$ cat config.mk
export PLATFORM = asap7
export DESIGN_NAME = cpr_lane_src
export DESIGN_NICKNAME = d
export VERILOG_FILES = /design/src/rtl/cpr_lane_src.sv
export SDC_FILE = /design/constraint.sdc
export NUM_CORES = 1
export LEC_CHECK = 0
export ABC_CLOCK_PERIOD_IN_PS = 1340
export BUFFER_PORTS_ARGS = -buffer_cell BUFx2_ASAP7_75t_R
export CAP_MARGIN = 40
export CORE_MARGIN = 2
export CORE_UTILIZATION = 50
export CORNER = TC
export DETAILED_ROUTE_END_ITERATION = 6
export GPL_ROUTABILITY_DRIVEN = 0
export MAX_ROUTING_LAYER = M5
export PLACE_DENSITY = 0.7
export SKIP_LAST_GASP = 1
export SLEW_MARGIN = 30
export SYNTH_ARGS = -nofsm -noshare
export SYNTH_HDL_FRONTEND = slang
export SYNTH_SLANG_ARGS = --single-unit
$ cat constraint.sdc
# times in ps, capacitances in fF
create_clock -name clk -period 1340 [get_ports clk]
set_clock_uncertainty 20 [all_clocks]
set_input_delay 134 -clock clk [delete_from_list [all_inputs] [get_ports clk]]
set_output_delay 134 -clock clk [all_outputs]
set_load 1 [all_outputs]
$ cat src/rtl/cpr_lane_src.sv
// cpr_lane_src: per-lane record source for the s-minimum comparator tree.
// Buffers an ordered {FDSSI, SSI, s, FDSTI} stream in a small FIFO, presents
// the head with the tree's valid/wt lane encoding, and flags order violations.
module cpr_lane_src #(
  parameter int FDSSI_WIDTH = 12,
  parameter int SSI_WIDTH   = 8,
  parameter int S_WIDTH     = 2,
  parameter int FDSTI_WIDTH = 28,
  parameter int DEPTH       = 4,
  parameter int AW          = 2
) (
  input  logic                   clk,
  input  logic                   rst,
  input  logic                   in_valid,
  output logic                   in_ready,
  input  logic                   in_last,
  input  logic [FDSSI_WIDTH-1:0] in_fdssi,
  input  logic [SSI_WIDTH-1:0]   in_ssi,
  input  logic [S_WIDTH-1:0]     in_s,
  input  logic [FDSTI_WIDTH-1:0] in_fdsti,
  input  logic                   restart,
  input  logic                   pop,
  output logic                   valid,
  output logic                   wt,
  output logic [FDSSI_WIDTH-1:0] FDSSI,
  output logic [SSI_WIDTH-1:0]   SSI,
  output logic [S_WIDTH-1:0]     s,
  output logic [FDSTI_WIDTH-1:0] FDSTI,
  output logic [AW:0]            count,
  output logic                   ord_err
);

  localparam int ABS_W = FDSSI_WIDTH + S_WIDTH + 1;
  localparam int REC_W = FDSSI_WIDTH + SSI_WIDTH + S_WIDTH + FDSTI_WIDTH;
  localparam logic [AW:0]   FULL_C  = (AW+1)'(DEPTH);
  localparam logic [AW:0]   ONE_C   = (AW+1)'(1);
  localparam logic [AW:0]   ZERO_C  = (AW+1)'(0);
  localparam logic [AW-1:0] PSTEP_C = AW'(1);

  typedef enum logic [1:0] {
    ST_WAIT = 2'd0,
    ST_LAST = 2'd1,
    ST_DONE = 2'd2
  } state_t;

  // Absolute s coordinate used for the non-decreasing order check.
  function automatic logic [ABS_W-1:0] abs_of(
    input logic [FDSSI_WIDTH-1:0] f,
    input logic [SSI_WIDTH-1:0]   ss,
    input logic [S_WIDTH-1:0]     sv
  );
    abs_of = (ABS_W'(f) << S_WIDTH) + ABS_W'(ss) + ABS_W'(sv);
  endfunction

  logic [REC_W-1:0] mem [DEPTH];
  logic [REC_W-1:0] head;
  logic [REC_W-1:0] head_nxt;
  logic [REC_W-1:0] rec_in;
  logic [AW-1:0]    wr_ptr, rd_ptr, wr_nxt, rd_nxt;
  logic [AW:0]      cnt_nxt;
  logic [ABS_W-1:0] abs_in, last_abs;
  logic             last_abs_vld;
  logic             push, do_pop, restart_ok;
  state_t           state, state_nxt;

  assign rec_in = {in_fdssi, in_ssi, in_s, in_fdsti};
  assign abs_in = abs_of(in_fdssi, in_ssi, in_s);
  assign {FDSSI, SSI, s, FDSTI} = head;

  // Next-state decode for pointers, occupancy, FSM and the registered head.
  always_comb begin
    push       = in_valid & in_ready;
    do_pop     = pop & valid;
    restart_ok = restart & (state == ST_DONE);
    wr_nxt     = push   ? wr_ptr + PSTEP_C : wr_ptr;
    rd_nxt     = do_pop ? rd_ptr + PSTEP_C : rd_ptr;
    case ({push, do_pop})
      2'b10:   cnt_nxt = count + ONE_C;
      2'b01:   cnt_nxt = count - ONE_C;
      default: cnt_nxt = count;
    endcase
    case (state)
      ST_WAIT: begin
        if (push && in_last) state_nxt = ST_LAST;
        else                 state_nxt = ST_WAIT;
      end
      ST_LAST: begin
        if (cnt_nxt == ZERO_C) state_nxt = ST_DONE;
        else                   state_nxt = ST_LAST;
      end
      ST_DONE: begin
        if (restart_ok) state_nxt = ST_WAIT;
        else            state_nxt = ST_DONE;
      end
      default: state_nxt = ST_WAIT;
    endcase
    // The storage array is never reset, so an empty lane shows zeros; a
    // record pushed this cycle that becomes head is taken from the input.
    if (cnt_nxt == ZERO_C)               head_nxt = '0;
    else if (push && (wr_ptr == rd_nxt)) head_nxt = rec_in;
    else                                 head_nxt = mem[rd_nxt];
  end

  // FIFO storage write; contents are deliberately left unreset.
  always_ff @(posedge clk) begin
    if (!rst && push) mem[wr_ptr] <= rec_in;
  end

  // Control state, registered lane outputs and the sticky order check.
  always_ff @(posedge clk) begin
    if (rst) begin
      wr_ptr       <= '0;
      rd_ptr       <= '0;
      count        <= ZERO_C;
      state        <= ST_WAIT;
      head         <= '0;
      valid        <= 1'b0;
      wt           <= 1'b1;
      in_ready     <= 1'b1;
      ord_err      <= 1'b0;
      last_abs     <= '0;
      last_abs_vld <= 1'b0;
    end else begin
      wr_ptr   <= wr_nxt;
      rd_ptr   <= rd_nxt;
      count    <= cnt_nxt;
      state    <= state_nxt;
      head     <= head_nxt;
      valid    <= (cnt_nxt != ZERO_C);
      wt       <= (cnt_nxt == ZERO_C) && (state_nxt != ST_DONE);
      in_ready <= (state_nxt == ST_WAIT) && (cnt_nxt < FULL_C);
      if (restart_ok) begin
        ord_err      <= 1'b0;
        last_abs_vld <= 1'b0;
      end else if (push) begin
        if (last_abs_vld && (abs_in < last_abs)) ord_err <= 1'b1;
        last_abs     <= abs_in;
        last_abs_vld <= 1'b1;
      end
    end
  end

endmodule
==> flow_summary.ini, run 1 <==
[die]
fp-row-count = 70
die_height_um = 23.3
start_util_pct = 51.2
dieArea_um2 = 541
die_x_um = 23.3
pin_count = 113
core_um2 = 362

[setup_path]
r2r_cells = 10
ff2ff_setup_slack_ps = 819
worstSetupEndpointType = register
r2r-start = valid
crit_fanout = 51
worstPathRequired_ps = 1398
cp-start-kind = register
path_class = reg2reg
cp.arrival_ps = 579
r2r_end = head[25]

[finish]
fin_nets = 1565
final_area_um2 = 201
syn_to_final_growth_pct = 8.30
fin_util_pct = 55.4
antenna_cells = 0
instances_no_fill = 1666
drive_above_1_share_pct = 35.5

[clocking]
ctsResizeCount = 0
path_clk_slew_ps = 14
cts_setup_buffers = 0
clk_path_buf_depth = 3
htreeDepth = 2
cts_tree = built
clkLatencyLatePin_ps = 93
hold_buffers = 0
cts_buffers = 34
cts-root-buf = BUFx4
cts_sinks = 279

[route]
wl_per_cell_um = 2.09
viasPerCell = 7.12
drt_wl_total_mm = 3.49
dr.pass1.iters = 4
antenna_left = 0
first_iter_violations = 324
drc = 0
route.vias.total = 11859

[timing]
hold_viol = 0
worst_pin_slew_ps = 212
rsz0062_at_grt = no
post-route-period-util_pct = 38.9
fmax_ghz = 1.92
finalSetupViolCount = 0
fin_hold_ws_ps = 33.7
setup_slack_ps = 819
finalCriticalPeriod_ps = 521
drv_slew = 0
relSlewSlack_pct = 33.7
setup_tns_ps = 0

[synth]
syn_inst = 1452
avgSynthCellArea_um2 = 0.128
synth_fp_nets = 1509
synth_area_leader_cell = DFFHQNx1
synth.distinct_cells = 31
yosys-top-cells-area = DFFHQNx1 (44%), AO21x1 (12%), NOR2x1 (9.7%), AND2x2 (7.8%), OA211x2 (7.4%)
synth_top_area_share_pct = 43.9
synth_seq_area_share_pct = 43.9
netlist_area_um2 = 185
ys_seq_elements = 279
yosys_warnings = 1

[placement]
pre_cts_ws_ps = 733
dp_hpwl_mm = 2.19
dp.cells = 1610
placedInstanceArea_um2 = 192
io_buffers = 112

[hold_path]
hp-class = reg2reg
min_path_cells = 1
whs_endpoint = last_abs_vld
hold_start = last_abs_vld

[global_route]
grt_max_degree = 101
grt_overflow = 0
grt_pass1_wl_mm = 5.49
grt_usage_pct = 9.90
grt_pass1_vias = 11034

[outcome]
status = finished clean

[pwr]
p_per_area_mw_per_mm2 = 6150
total_power_mw = 1.24
ir_worst_vdd_uv = 1520
leakage_nw = 170

[run]
drv_cap = 0
-- cells by family after synthesis --
group,after synthesis,share of synthesized area (%)
simple gates,481,22.8
compound gates,414,22.3
flops,279,43.9
buf+inv,235,7.43
xor+xnor,33,2.86
fa+ha+maj,10,0.747
-- registers in the layout, indices dropped and copies added, names as in the netlist --
| name | count |
|---|---|
| count | 3 |
| head | 50 |
| in_ready | 1 |
| last_abs | 15 |
| last_abs_vld | 1 |
| mem | 200 |
| ord_err | 1 |
| rd_ptr | 2 |
| state | 2 |
| valid | 1 |
| wr_ptr | 2 |
| wt | 1 |
-- how the worst max path moves through the flow --
stage	start	to	slack, ps	cells past startpoint
final	valid	head[25]	819	10
after global routing	valid	head[19]	805	10
after detailed placement	pop	head[25]	733	10
after floorplan	in_ssi[0]	ord_err	810	14
after global placement	pop	head[25]	656	10
after CTS	valid	head[20]	821	10
-- routing by layer --
layer	up-vias	routed length [um]	track usage (%)
M7	-	0	-
M6	0	0	-
M5	0	133	1.91
M4	114	268	1.97
M3	494	1620	15.2
M2	6356	1470	17.8
M1	4895	-	-
-- layout by cell type, fill, tap and decap left out, types with 24 or more instances in the layout --
cell type  instances
BUFx2            122
AND2x2           166
OR3x1             52
XNOR2x2           24
BUFx8             30
NOR2x1           205
NAND2x1           24
INVx1            122
DFFHQNx1         279
AO21x1           260
OA211x2          117
-- worst max-delay path, cell delays in order, from the launching register on --
cell,delay (ps)
DFFHQNx1,53
INVx2,13
NAND2x1,23
XOR2x2,113
XNOR2x2,57
OR4x1,38
BUFx3,49
BUFx16f,43
OA211x2,48
INVx1,9
OA211x2,26
-- synthesized netlist by cell type --
cell,n
OR3x1,52
AND3x1,14
AO32x1,1
AO21x1,260
AO221x1,6
AOI21x1,2
OAI22x1,2
XOR2x2,8
XNOR2x2,24
AND2x2,166
OA22x2,2
AO31x2,3
AND4x1,5
OA211x2,117
AOI211x1,3
OR4x1,3
NOR2x1,205
BUFx2,109
INVx1,122
BUFx6f,3
INVx2,1
OA21x2,12
AO22x1,2
MAJx2,9
DFFHQNx1,279
OAI21x1,3
AO22x2,1
NAND2x1,24
FAx1,1
OR2x2,12
XNOR2x1,1
-- area by class of cell --
type / count / area [um2]
clock buffer: 53 / 7.42
clock inverter: 1 / 0.0729
fill: 1872 / 162
inverter: 123 / 5.39
multi-input combinational: 938 / 90.3
sequential: 279 / 81.4
tap: 140 / 4.08
timing repair buffer: 132 / 12.2
-- power by group --
| part | internal, mW | leakage [nW] | switching [mW] |
|---|---|---|---|
| Clock | 0.101 | 9.61 | 0.0834 |
| Combinational | 0.324 | 97.6 | 0.204 |
| Sequential | 0.456 | 63.2 | 0.0671 |
(Power assumes the default switching activity.)
==> run 2: changes to the inputs <==
Settings changed: ABC_CLOCK_PERIOD_IN_PS 1340 to 520.
Clock period 1340 ps to 520 ps, I/O delays scaled along.
==> run 2 against run 1 <==
Total power increased to 2.6 times the previous value. Cell count increased by 11%. Highest routed layer unchanged. Register-to-register slack got worse by 750 ps. Hold slack got worse by 31 ps. Non-clock buffer count increased by 176.
==> flow_summary.ini, run 2 (same netlist as run 1, synthesis figures left out) <==
[outcome]
status = finished clean

[setup_path]
r2r-start = valid
cp.arrival_ps = 510
cp-start-kind = register
crit_fanout = 100
worstSetupEndpointType = register
path_class = reg2reg
worstPathRequired_ps = 579
r2r_cells = 10
r2r_end = head[19]
ff2ff_setup_slack_ps = 68

[finish]
instances_no_fill = 1847
antenna_cells = 0
fin_util_pct = 58.7
syn_to_final_growth_pct = 14.7
fin_nets = 1742
drive_above_1_share_pct = 42.3
top_register = mem
final_common_cell = BUFx2
largest_register_ffs = 200
final_area_um2 = 213
largestRegisters = mem: 200 flops, head: 50 flops, last_abs: 15 flops
final_cell_mix = BUFx2 (296), DFFHQNx1 (279), AO21x1 (260)

[hold_path]
hold_start = in_fdssi[10]
hp-class = in2reg
min_path_cells = 3
whs_endpoint = mem[0][48]

[clocking]
cts_sinks = 279
clk_path_buf_depth = 3
cts_buffers = 35
cts_tree = built
clkLatencyLatePin_ps = 94
path_clk_slew_ps = 15
cts-root-buf = BUFx4
htreeDepth = 2

[timing]
worst_pin_slew_ps = 190
setup_tns_ps = 0
post-route-period-util_pct = 86.8
fmax_ghz = 2.21
finalSetupViolCount = 0
rsz0062_at_grt = no
fin_hold_ws_ps = 2.50
hold_viol = 0
finalCriticalPeriod_ps = 452
drv_slew = 0
setup_slack_ps = 68.5
relSlewSlack_pct = 40.5

[placement]
placedInstanceArea_um2 = 192
dp.cells = 1613
io_buffers = 112
dp_hpwl_mm = 2.14
pre_cts_ws_ps = 34.3

[pwr]
total_power_mw = 3.26
p_per_area_mw_per_mm2 = 15300
leakage_nw = 179
ir_worst_vdd_uv = 3500

[die]
fp-row-count = 70
pin_count = 113
die_height_um = 23.3
start_util_pct = 51.2
die_x_um = 23.3
core_um2 = 362
dieArea_um2 = 541

[global_route]
grt_pass1_wl_mm = 5.92
grt_overflow = 0
grt_pass1_vias = 11993
grt_max_degree = 102
grt_usage_pct = 10.7

[route]
dr.pass1.iters = 4
drc = 0
viasPerCell = 6.90
antenna_left = 0
first_iter_violations = 274
wl_per_cell_um = 2.04
route.vias.total = 12751
drt_wl_total_mm = 3.76

[run]
drv_cap = 0
[run 2: changes by cell type in the layout (fill, tap and decap cells not counted)]
| cell | previous run | this run |
|---|---|---|
| BUFx12f | 3 | 0 |
| BUFx10 | 2 | 3 |
| BUFx16f | 3 | 0 |
| BUFx3 | 8 | 11 |
| BUFx24 | 2 | 0 |
| BUFx6f | 2 | 9 |
| BUFx2 | 122 | 296 |
| INVx3 | 1 | 4 |
| BUFx4f | 8 | 9 |
[run 2: critical path, stage by stage, from the launching register on]
cell      delay [ps]
DFFHQNx1          52
INVx2             12
NAND2x1           23
OR2x2             34
XOR2x2            36
XNOR2x2           35
OR4x1             40
BUFx6f            40
OA211x2           77
INVx1              9
OA211x2           26
[run 2: repair_timing]
item	4_1_cts	5_1_grt
resized for setup	0	0
endpoints found under the setup margin	0	0
endpoints found under the hold margin	258	9
hold buffers	170	5
setup buffers	0	0
[run 2: how the worst max path moves through the flow]
stage	end	cells past startpoint	startpoint
2_1_floorplan	ord_err	14	in_ssi[0]
3_3_place_gp	ord_err	13	in_s[0]
3_5_place_dp	ord_err	13	in_s[0]
4_1_cts	head[35]	10	valid
5_1_grt	head[19]	10	valid
6_report	head[19]	10	valid
[run 2: area by class of cell]
cell class | count | area, um2
Clock buffer | 55 | 7.87
Fill cell | 1896 | 150
Timing Repair Buffer | 308 | 23.4
Clock inverter | 4 | 0.292
Multi-Input combinational cell | 938 | 90.3
Sequential cell | 279 | 81.4
Tap cell | 140 | 4.08
Inverter | 123 | 5.39
[run 2: metal layers]
metal  vias up  routed length, um  track usage (%)
M5           0                119             1.82
M4         117                276             1.74
M6           0                  0                -
M2        6879               1580             19.5
M7           -                  0                -
M1        5252                  -                -
M3         503               1790             16.8
[run 2: where the power goes]
part	total [mW]	switching [mW]	leakage, nW	internal [mW]
clock	0.505	0.226	10.5	0.279
combinational	1.41	0.544	105	0.863
sequential	1.34	0.170	63.2	1.17
